==> src/rtl/gfx_pkg.sv <==
// Shared graphics definitions: default screen geometry, coordinate widths,
// the line FSM state type and the packed line command layout.
package gfx_pkg;

  localparam int SCREEN_W_DEF = 160;
  localparam int SCREEN_H_DEF = 120;
  localparam int X_W_DEF      = 8;
  localparam int Y_W_DEF      = 7;
  localparam int LEN_W_DEF    = 9;

  typedef enum logic [1:0] {
    IDLE  = 2'd0,
    SETUP = 2'd1,
    DRAW  = 2'd2
  } line_state_t;

  // Command layout at the default coordinate geometry.
  typedef struct packed {
    logic        [X_W_DEF-1:0]   x0;
    logic        [Y_W_DEF-1:0]   y0;
    logic signed [LEN_W_DEF-1:0] dx;
    logic signed [LEN_W_DEF-1:0] dy;
  } line_cmd_t;

  function automatic int max_int(input int a, input int b);
    return (a > b) ? a : b;
  endfunction

endpackage

==> src/rtl/line_raster_if.sv <==
// Command and pixel stream handshakes of the line rasteriser.
// master = command source / pixel sink, slave = rasteriser.
interface line_raster_if
  import gfx_pkg::*;
#(
  parameter int X_W   = X_W_DEF,
  parameter int Y_W   = Y_W_DEF,
  parameter int LEN_W = LEN_W_DEF
);

  logic                    cmd_valid;
  logic                    cmd_ready;
  logic        [X_W-1:0]   cmd_x0;
  logic        [Y_W-1:0]   cmd_y0;
  logic signed [LEN_W-1:0] cmd_dx;
  logic signed [LEN_W-1:0] cmd_dy;

  logic                    px_valid;
  logic                    px_ready;
  logic        [X_W-1:0]   px_x;
  logic        [Y_W-1:0]   px_y;

  modport master (
    output cmd_valid, cmd_x0, cmd_y0, cmd_dx, cmd_dy, px_ready,
    input  cmd_ready, px_valid, px_x, px_y
  );

  modport slave (
    input  cmd_valid, cmd_x0, cmd_y0, cmd_dx, cmd_dy, px_ready,
    output cmd_ready, px_valid, px_x, px_y
  );

endinterface

==> src/rtl/line_bres_step.sv <==
// One combinational Bresenham step: from the current error and position,
// produce the next error and position (x and y may both move).
module line_bres_step #(
  parameter int LEN_W = 9,
  parameter int POS_W = 11,
  parameter int ERR_W = LEN_W + 2
) (
  input  logic signed [ERR_W-1:0] err_i,
  input  logic        [LEN_W-1:0] adx_i,
  input  logic        [LEN_W-1:0] ady_i,
  input  logic signed [POS_W-1:0] cur_x_i,
  input  logic signed [POS_W-1:0] cur_y_i,
  input  logic                    sx_i,
  input  logic                    sy_i,
  output logic signed [ERR_W-1:0] err_o,
  output logic signed [POS_W-1:0] x_o,
  output logic signed [POS_W-1:0] y_o
);

  localparam int EW = ERR_W + 1;

  logic signed [EW-1:0] e2;
  logic signed [EW-1:0] adx_e;
  logic signed [EW-1:0] ady_e;
  logic signed [EW-1:0] err_sum;
  logic                 step_x;
  logic                 step_y;

  // One extra bit so that 2*err and -ady never overflow.
  always_comb begin
    e2      = $signed({err_i, 1'b0});
    adx_e   = $signed({{(EW-LEN_W){1'b0}}, adx_i});
    ady_e   = $signed({{(EW-LEN_W){1'b0}}, ady_i});
    step_x  = (e2 > -ady_e);
    step_y  = (e2 < adx_e);
    err_sum = {err_i[ERR_W-1], err_i};
    if (step_x) err_sum = err_sum - ady_e;
    if (step_y) err_sum = err_sum + adx_e;
  end

  assign err_o = err_sum[ERR_W-1:0];

  assign x_o = step_x ? (sx_i ? cur_x_i - POS_W'(1) : cur_x_i + POS_W'(1)) : cur_x_i;
  assign y_o = step_y ? (sy_i ? cur_y_i - POS_W'(1) : cur_y_i + POS_W'(1)) : cur_y_i;

endmodule

==> src/rtl/line_raster.sv <==
// Bresenham line rasteriser: one command in, a clipped pixel stream out.
//   state | meaning
//   IDLE  | waiting for a command (cmd_ready high)
//   SETUP | derive |dx|, |dy|, step signs, initial error and length
//   DRAW  | emit or skip one point per step until the end point
module line_raster
  import gfx_pkg::*;
#(
  parameter int X_W      = X_W_DEF,
  parameter int Y_W      = Y_W_DEF,
  parameter int LEN_W    = LEN_W_DEF,
  parameter int SCREEN_W = SCREEN_W_DEF,
  parameter int SCREEN_H = SCREEN_H_DEF
) (
  input  logic         clk,
  input  logic         rst_n,
  line_raster_if.slave bus,
  output logic         busy,
  output logic         done
);

  // Positions are wide enough that any start plus any extent cannot wrap.
  localparam int POS_W = max_int(max_int(X_W, Y_W), LEN_W) + 2;
  localparam int ERR_W = LEN_W + 2;

  localparam logic signed [POS_W-1:0] SCR_W_P = POS_W'(SCREEN_W);
  localparam logic signed [POS_W-1:0] SCR_H_P = POS_W'(SCREEN_H);

  line_state_t              state_q, state_d;
  line_cmd_t                cmd_q, cmd_d;
  logic signed [ERR_W-1:0]  err_q, err_d;
  logic        [LEN_W-1:0]  adx_q, adx_d;
  logic        [LEN_W-1:0]  ady_q, ady_d;
  logic        [LEN_W-1:0]  rem_q, rem_d;
  logic                     sx_q, sx_d;
  logic                     sy_q, sy_d;
  logic signed [POS_W-1:0]  x_q, x_d;
  logic signed [POS_W-1:0]  y_q, y_d;

  logic signed [ERR_W-1:0]  err_step;
  logic signed [POS_W-1:0]  x_step;
  logic signed [POS_W-1:0]  y_step;
  logic signed [LEN_W-1:0]  dx_c;
  logic signed [LEN_W-1:0]  dy_c;
  logic                     on_screen;
  logic                     pv;
  logic                     advance;
  logic                     last;

  line_bres_step #(
    .LEN_W (LEN_W),
    .POS_W (POS_W),
    .ERR_W (ERR_W)
  ) u_step (
    .err_i   (err_q),
    .adx_i   (adx_q),
    .ady_i   (ady_q),
    .cur_x_i (x_q),
    .cur_y_i (y_q),
    .sx_i    (sx_q),
    .sy_i    (sy_q),
    .err_o   (err_step),
    .x_o     (x_step),
    .y_o     (y_step)
  );

  assign dx_c      = cmd_q.dx;
  assign dy_c      = cmd_q.dy;
  assign on_screen = !x_q[POS_W-1] && (x_q < SCR_W_P) &&
                     !y_q[POS_W-1] && (y_q < SCR_H_P);
  assign pv        = rst_n && (state_q == DRAW) && on_screen;
  // Off-screen points are skipped without waiting for the sink.
  assign advance   = (state_q == DRAW) && (on_screen ? bus.px_ready : 1'b1);
  assign last      = (rem_q == '0);

  always_comb begin
    state_d = state_q;
    cmd_d   = cmd_q;
    err_d   = err_q;
    adx_d   = adx_q;
    ady_d   = ady_q;
    rem_d   = rem_q;
    sx_d    = sx_q;
    sy_d    = sy_q;
    x_d     = x_q;
    y_d     = y_q;
    unique case (state_q)
      IDLE: begin
        if (bus.cmd_valid) begin
          cmd_d.x0 = bus.cmd_x0;
          cmd_d.y0 = bus.cmd_y0;
          cmd_d.dx = bus.cmd_dx;
          cmd_d.dy = bus.cmd_dy;
          state_d  = SETUP;
        end
      end
      SETUP: begin
        adx_d   = dx_c[LEN_W-1] ? (~dx_c + 1'b1) : dx_c;
        ady_d   = dy_c[LEN_W-1] ? (~dy_c + 1'b1) : dy_c;
        sx_d    = dx_c[LEN_W-1];
        sy_d    = dy_c[LEN_W-1];
        err_d   = $signed({2'b00, adx_d}) - $signed({2'b00, ady_d});
        rem_d   = (adx_d > ady_d) ? adx_d : ady_d;
        x_d     = POS_W'(cmd_q.x0);
        y_d     = POS_W'(cmd_q.y0);
        state_d = DRAW;
      end
      DRAW: begin
        if (advance) begin
          err_d = err_step;
          x_d   = x_step;
          y_d   = y_step;
          rem_d = rem_q - 1'b1;
          if (last) state_d = IDLE;
        end
      end
      default: state_d = IDLE;
    endcase
  end

  always_ff @(posedge clk) begin
    if (!rst_n) begin
      state_q <= IDLE;
      cmd_q   <= '0;
      err_q   <= '0;
      adx_q   <= '0;
      ady_q   <= '0;
      rem_q   <= '0;
      sx_q    <= 1'b0;
      sy_q    <= 1'b0;
      x_q     <= '0;
      y_q     <= '0;
    end else begin
      state_q <= state_d;
      cmd_q   <= cmd_d;
      err_q   <= err_d;
      adx_q   <= adx_d;
      ady_q   <= ady_d;
      rem_q   <= rem_d;
      sx_q    <= sx_d;
      sy_q    <= sy_d;
      x_q     <= x_d;
      y_q     <= y_d;
    end
  end

  assign bus.cmd_ready = rst_n && (state_q == IDLE);
  assign bus.px_valid  = pv;
  assign bus.px_x      = pv ? x_q[X_W-1:0] : '0;
  assign bus.px_y      = pv ? y_q[Y_W-1:0] : '0;
  assign busy          = rst_n && (state_q != IDLE);
  assign done          = rst_n && advance && last;

endmodule
==> src/flat_wrapper.sv <==
// flat-port wrapper written by rule: the top's interface ports become plain ports
module line_raster_flat import gfx_pkg::*;
#(
  parameter int X_W      = X_W_DEF,
  parameter int Y_W      = Y_W_DEF,
  parameter int LEN_W    = LEN_W_DEF,
  parameter int SCREEN_W = SCREEN_W_DEF,
  parameter int SCREEN_H = SCREEN_H_DEF
)
  (clk, rst_n, busy, done, bus_cmd_valid, bus_cmd_x0, bus_cmd_y0, bus_cmd_dx, bus_cmd_dy, bus_px_ready, bus_cmd_ready, bus_px_valid, bus_px_x, bus_px_y);
  line_raster_if #(.X_W(X_W), .Y_W(Y_W), .LEN_W(LEN_W)) bus_i ();
  input  logic clk;
  input  logic rst_n;
  output logic busy;
  output logic done;
  input wire logic [$bits(bus_i.cmd_valid)-1:0] bus_cmd_valid;
  input wire logic [$bits(bus_i.cmd_x0)-1:0] bus_cmd_x0;
  input wire logic [$bits(bus_i.cmd_y0)-1:0] bus_cmd_y0;
  input wire logic [$bits(bus_i.cmd_dx)-1:0] bus_cmd_dx;
  input wire logic [$bits(bus_i.cmd_dy)-1:0] bus_cmd_dy;
  input wire logic [$bits(bus_i.px_ready)-1:0] bus_px_ready;
  output wire logic [$bits(bus_i.cmd_ready)-1:0] bus_cmd_ready;
  output wire logic [$bits(bus_i.px_valid)-1:0] bus_px_valid;
  output wire logic [$bits(bus_i.px_x)-1:0] bus_px_x;
  output wire logic [$bits(bus_i.px_y)-1:0] bus_px_y;
  assign bus_i.cmd_valid = bus_cmd_valid;
  assign bus_i.cmd_x0 = bus_cmd_x0;
  assign bus_i.cmd_y0 = bus_cmd_y0;
  assign bus_i.cmd_dx = bus_cmd_dx;
  assign bus_i.cmd_dy = bus_cmd_dy;
  assign bus_i.px_ready = bus_px_ready;
  assign bus_cmd_ready = bus_i.cmd_ready;
  assign bus_px_valid = bus_i.px_valid;
  assign bus_px_x = bus_i.px_x;
  assign bus_px_y = bus_i.px_y;
  line_raster #(.X_W(X_W), .Y_W(Y_W), .LEN_W(LEN_W), .SCREEN_W(SCREEN_W), .SCREEN_H(SCREEN_H)) u_core (.clk(clk), .rst_n(rst_n), .bus(bus_i), .busy(busy), .done(done));
endmodule
==> config.mk <==
export PLATFORM = asap7
export DESIGN_NAME = line_raster_flat
export DESIGN_NICKNAME = d
export VERILOG_FILES = /design/src/rtl/gfx_pkg.sv /design/src/rtl/line_raster_if.sv /design/src/rtl/line_bres_step.sv /design/src/rtl/line_raster.sv /design/src/flat_wrapper.sv
export SDC_FILE = /design/constraint.sdc
export NUM_CORES = 1
export LEC_CHECK = 0
export ABC_CLOCK_PERIOD_IN_PS = 1337
export BUFFER_PORTS_ARGS = -buffer_cell BUFx2_ASAP7_75t_R
export CORE_ASPECT_RATIO = 1.5
export CORE_MARGIN = 1
export CORE_UTILIZATION = 68
export CORNER = TC
export CTS_BUF_LIST = BUFx8_ASAP7_75t_R
export DETAILED_ROUTE_END_ITERATION = 7
export GPL_TIMING_DRIVEN = 0
export PLACE_DENSITY = 0.87
export SLEW_MARGIN = 20
export SYNTH_ARGS = -nofsm -noshare
export SYNTH_HDL_FRONTEND = slang
export SYNTH_SLANG_ARGS = --single-unit
==> constraint.sdc <==
# times in ps, capacitances in fF
create_clock -name clk -period 1337 [get_ports clk]
set_input_delay 200.55 -clock clk [delete_from_list [all_inputs] [get_ports clk]]
set_output_delay 200.55 -clock clk [all_outputs]
set_load 1 [all_outputs]
# After elaboration in Yosys (flattened, before gate mapping)
# Index checks and enable logic that the tools add are counted.
# classes
add_sub_neg,11
n_lt_le_gt_ge,5
n_eq_ne,7
mux,24
bitwise,2
n_reduce_logical,21
# ops
operator,count
two-way mux 11 bit,9
one-hot mux 11 bit (2 select lines),3
two-way mux 9 bit,4
"adder 11 x 2 -> 11 bit, second input constant",2
"subtractor 11 x 2 -> 11 bit, second input constant",2
"adder 9 x 1 -> 9 bit, second input constant",2
inverter 9 bit,2
one-hot mux 9 bit (2 select lines),1
greater-than comparator 12 bit,1
< comparator 12 x 10 -> 1 bit,1
negator 9 -> 12 bit,1
adder 11 x 10 -> 11 bit,1
"< comparator 11 x 8 -> 1 bit, second input constant",1
"< comparator 11 x 9 -> 1 bit, second input constant",1
subtractor 11 x 10 -> 11 bit,1
logical AND 1 bit,10
subtractor 9 x 9 -> 10 bit,1
greater-than comparator 9 bit,1
zero test 9 bit,1
AND reduction 3 bit,3
"subtractor 9 x 1 -> 9 bit, second input constant",1
two-way mux 8 bit,1
two-way mux 7 bit,1
two-way mux 2 bit,3
10 further kinds,16
# word_totals
reg_bits,97
input_bits,37
output_inout_bits,19
word_cells,83

# Logic depth before layout (Yosys ltp)
# logic_depth
word_depth,8
ltp_mapped,20
depth_no_buf,20

# Modules after synthesis
# A second synthesis with hierarchy kept.
# unflattened
hier_cells,989
hier_area_um2,119.950
# by_module_without_submodules
mod,instances,cells_each,area_per_inst_um2,seq_area_each_um2
line_raster,1,614,80.175,28.285
line_bres_step,1,375,39.774,0.000

# Worst setup path before layout
# Ideal clock, no wire load.
# synth_timing
path_type,register to register
start,register u_core.ady_q[0]
end,register u_core.err_q[9]
setup_time_ps,17.5
arrival_time_ps,558.0
required_time_ps,1319.5
slack_ps,761.5
path_stages_with_launch,21
synth_period_minus_slack_ps,575.5
cell_sequence,DFFHQNx1 > INVx1 > AND2x2 > FAx1 > INVx1 > FAx1 > INVx1 > FAx1 > MAJx2 > MAJx2 > INVx1 > MAJx2 > MAJx2 > FAx1 > INVx1 > AND3x1 > AO21x1 > MAJx2 > AO221x1 > OA21x2 > OR3x1
# synth_between
elab_chain_cells,7
elab_cells_between_ends,8
# synth_rtl
element,line_no,text
"start, declared",line_raster.sv:33,"logic [LEN_W-1:0] ady_q, ady_d;"
"start signal, assigned",line_raster.sv:138,ady_q <= ady_d;
negator 9 -> 12 bit,line_bres_step.sv:34,step_x = (e2 > -ady_e);
greater-than comparator 12 bit,line_bres_step.sv:34,
two-way mux 11 bit (*),line_bres_step.sv:37,if (step_x) err_sum = err_sum - ady_e;
adder 11 x 10 -> 11 bit,line_bres_step.sv:38,if (step_y) err_sum = err_sum + adx_e;
two-way mux 11 bit (*),line_bres_step.sv:38,
two-way mux 11 bit (*),line_raster.sv:109,if (advance) begin
one-hot mux 11 bit (2 select lines) (*),line_raster.sv:87,unique case (state_q)
"end signal, assigned",line_raster.sv:136,err_q <= err_d;
"end, declared",line_raster.sv:31,"logic signed [ERR_W-1:0] err_q, err_d;"
# Mark *: on every way between the ends. The rest lies on a longest branch, timed or not. The select of a mux whose other input is x is not followed.
# A chain may end at the register's enable or synchronous reset.

# Final worst setup path
# Same ends and word-level chain as after synthesis.

==> results.sh <==
export IMPL_fp_row_count=59
export IMPL_syn_to_final_growth_pct=8.77
export IMPL_synth_area_leader_cell="DFFHQNx1"
export IMPL_period_needed_ps=644
export IMPL_clk_path_buf_depth=2
export IMPL_cts_root_buf="BUFx8"
export IMPL_yosys_top_cells_count="NAND2x1, DFFHQNx1, OA211x2, INVx1, AO21x1"
export IMPL_portBuffers=55
export IMPL_ys_flop_type="DFFHQNx1"
export IMPL_die_w_um=12.7
export IMPL_grt_pass1_wl_mm=4.27
export IMPL_dp_cells=1142
export IMPL_hpwlAfterDp_mm=2.20
export IMPL_async_reset_ff_share_pct=0
export IMPL_overflow=0
export IMPL_synth_area_per_cell_um2=0.121
export IMPL_worstPathMaxFanout=6
export IMPL_post_cts_setup_buffer_count=0
export IMPL_synth_seq_cells=97
export IMPL_p_leak_uw=0.113
export IMPL_comb_power_share_pct=56.0
export IMPL_core_um2=169
export IMPL_end_kind="flop"
export IMPL_synth_cells=969
export IMPL_skew_ps=5.96
export IMPL_final_setup_tns_ps=0
export IMPL_numCtsBuffers=9
export IMPL_r2r_cells=20
export IMPL_clk_pin_slew_ps=22
export IMPL_powerDensity_mw_per_mm2=3030
export IMPL_cp_arrival_ps=690
export IMPL_syn_nets=1020
export IMPL_hold_depth=2
export IMPL_wirelength_m2_um=807
export IMPL_clock_sinks=97
export IMPL_route_detailed_drc=0
export IMPL_netlist_cell_type_count=44
export IMPL_path_class="reg2reg"
export IMPL_routed_wl_mm=2.77
export IMPL_syn_area_um2=117
export IMPL_yosys_warnings=1
export IMPL_cap_violations=0
export IMPL_ir_worst_vdd_mv=1.77
export IMPL_clkPwrFrac_pct=16.6
export IMPL_grt_pass1_vias=8657
export IMPL_final_max_slew_viol_count=0
export IMPL_worstSetupStartpointType="flop"
export IMPL_outcome="finished clean"
export IMPL_swShare_pct=40.8
export IMPL_fin_nets=1086
export IMPL_drive_gt1_share_pct=42.9
export IMPL_p_seq_share_pct=27.5
export IMPL_worstMarginPinSlew_ps=121
export IMPL_p_int_uw=228
export IMPL_antennaDiodeCount=0
export IMPL_ios=56
export IMPL_ant_nets=0
export IMPL_vias=9243
export IMPL_initial_utilization_pct=69.1
export IMPL_ys_seq_area_share_pct=24.2
export IMPL_finalHoldViolCount=0
export IMPL_first_pass_iters=4
export IMPL_grtUsageTotal_pct=14.5
export IMPL_post_drt_via_cell_ratio=7.98
export IMPL_cp_data_required_time_ps=1383
export IMPL_die_height_um=18.1
export IMPL_cts_resized=0
export IMPL_min_path_type="reg2reg"
export IMPL_fmax_mhz=1550
export IMPL_first_iter_violations=153
export IMPL_post_route_period_util_pct=48.1
export IMPL_p_switching_uw=157
export IMPL_die_area_um2=230
export IMPL_synthTopCellsByArea="DFFHQNx1, OA211x2, NAND2x1"
export IMPL_rsz0062_at_grt="no"
export IMPL_clk_latency_ps=58
export IMPL_drt_wirelength_per_cell_um=2.39
export IMPL_max_slew_margin_rel_pct=62.2
export IMPL_cts_tree="built"
export IMPL_setup_viol=0
export IMPL_wl_m4_um=225
export IMPL_stdcell_count=1158
export IMPL_wl_m3_mm=1.59
export IMPL_globalplace_congestion=0.639
export IMPL_synthMostInstantiatedCell="NAND2x1"
export IMPL_htreeDepth=3
export IMPL_grt_max_degree=20
export IMPL_synth_top_area_share_pct=24.2
export IMPL_cts_hold_buf=0
cell type report:
| type | instances | area, um^2 |
|---|---|---|
| fill | 929 | 42.1 |
| inverter | 83 | 3.63 |
| clock inverter | 7 | 1.24 |
| timing repair buffer | 55 | 4.01 |
| multi-input combinational | 714 | 79.1 |
| buffer | 75 | 6.04 |
| tap | 118 | 3.44 |
| clock buffer | 9 | 1.57 |
| sequential | 97 | 28.3 |
through the flow:
| stage | instance area, um^2 | hold WS, ps | util, % | worst slack [ps] | power [uW] |
|---|---|---|---|---|---|
| finish | 127 | 78.3 | 75.1 | 693 | 386 |
| global route | 127 | 80.0 | 75.1 | 675 | 394 |
| CTS | 127 | 77.4 | 75.1 | 697 | 382 |
| detailed placement | 125 | 76.5 | 73.5 | 697 | 322 |
| global placement | 125 | 76.7 | 73.5 | 704 | 320 |
| floorplan | 117 | 73.1 | - | 762 | 295 |
layout by cell type, fill, tap and decap left out, drive strengths merged, types with 5 or more instances in the layout:
cell type  synthesis  layout
AND2              38      38
AO21              70      70
XOR2              14      14
NAND2            103     103
XNOR2             53      53
INV               83      88
OA21              49      49
AO31               5       5
OA211             96      96
AND4              24      24
MAJ               25      25
AND3              45      45
AO32               9       9
OR4               17      17
DFFHQN            97      97
OR3               31      31
AOI21             13      13
BUF               75     139
NAND3              8       8
NOR2              43      43
FA                14      14
OR2               10      10
OAI21             13      13
state kept, by name (all words and copies together), names as in the netlist, 9 cells and up:
| register | cells |
|---|---|
| u_core.cmd_q | 15 |
| u_core.err_q | 11 |
| u_core.x_q | 11 |
| u_core.y_q | 11 |
| u_core.adx_q | 9 |
| u_core.ady_q | 9 |
| u_core.dx_c | 9 |
| u_core.dy_c | 9 |
| u_core.rem_q | 9 |
metal layers:
layer  global-route usage, %  vias to the layer above  part of all wire, %
M7                         0                        -                    0
M6                         0                        0                    0
M5                      5.62                        2                  5.3
M4                      2.48                      105                  8.1
M3                      35.2                      634                   57
M2                      26.5                     5008                   29
M1                         -                     3494                    -
power groups by stage:
stage | Sequential, uW | Combinational (uW) | Clock [uW]
6_report | 106 | 216 | 63.9
5_1_grt | 107 | 222 | 65.8
4_1_cts | 106 | 213 | 63.3
3_5_place_dp | 109 | 212 | 0
3_3_place_gp | 109 | 211 | 0
2_1_floorplan | 108 | 187 | 0
worst max-delay path, cell delays in order (launching register included):
cell,delay [ps]
DFFHQNx1,73
INVx1,27
AND2x2,28
FAx1,21
INVx1,20
FAx1,32
INVx1,21
FAx1,37
MAJx2,33
MAJx2,26
INVx1,12
MAJx2,29
MAJx2,30
FAx1,62
INVx1,14
AND3x1,29
AO21x1,33
MAJx2,31
AO221x1,33
OA21x2,25
OR3x1,14
cells by family after synthesis:
logic type	synth area share (%)
and+or+nand+nor	25.8
AOI/OAI and AO/OA	27.3
buffers and inverters	8.26
DFF	24.2
xor gates and xnor gates	9.20
adders and majority gates	5.24
final timing paths:
check | from | endpoint | slack, ps
hold reg to reg | u_core.y_q[10] | u_core.y_q[10] | 78
setup reg to reg | u_core.ady_q[0] | u_core.err_q[9] | 693
hold / removal | u_core.y_q[10] | u_core.y_q[10] | 78
setup / recovery | u_core.ady_q[0] | u_core.err_q[9] | 693
Power figures use the tool's default switching activity.
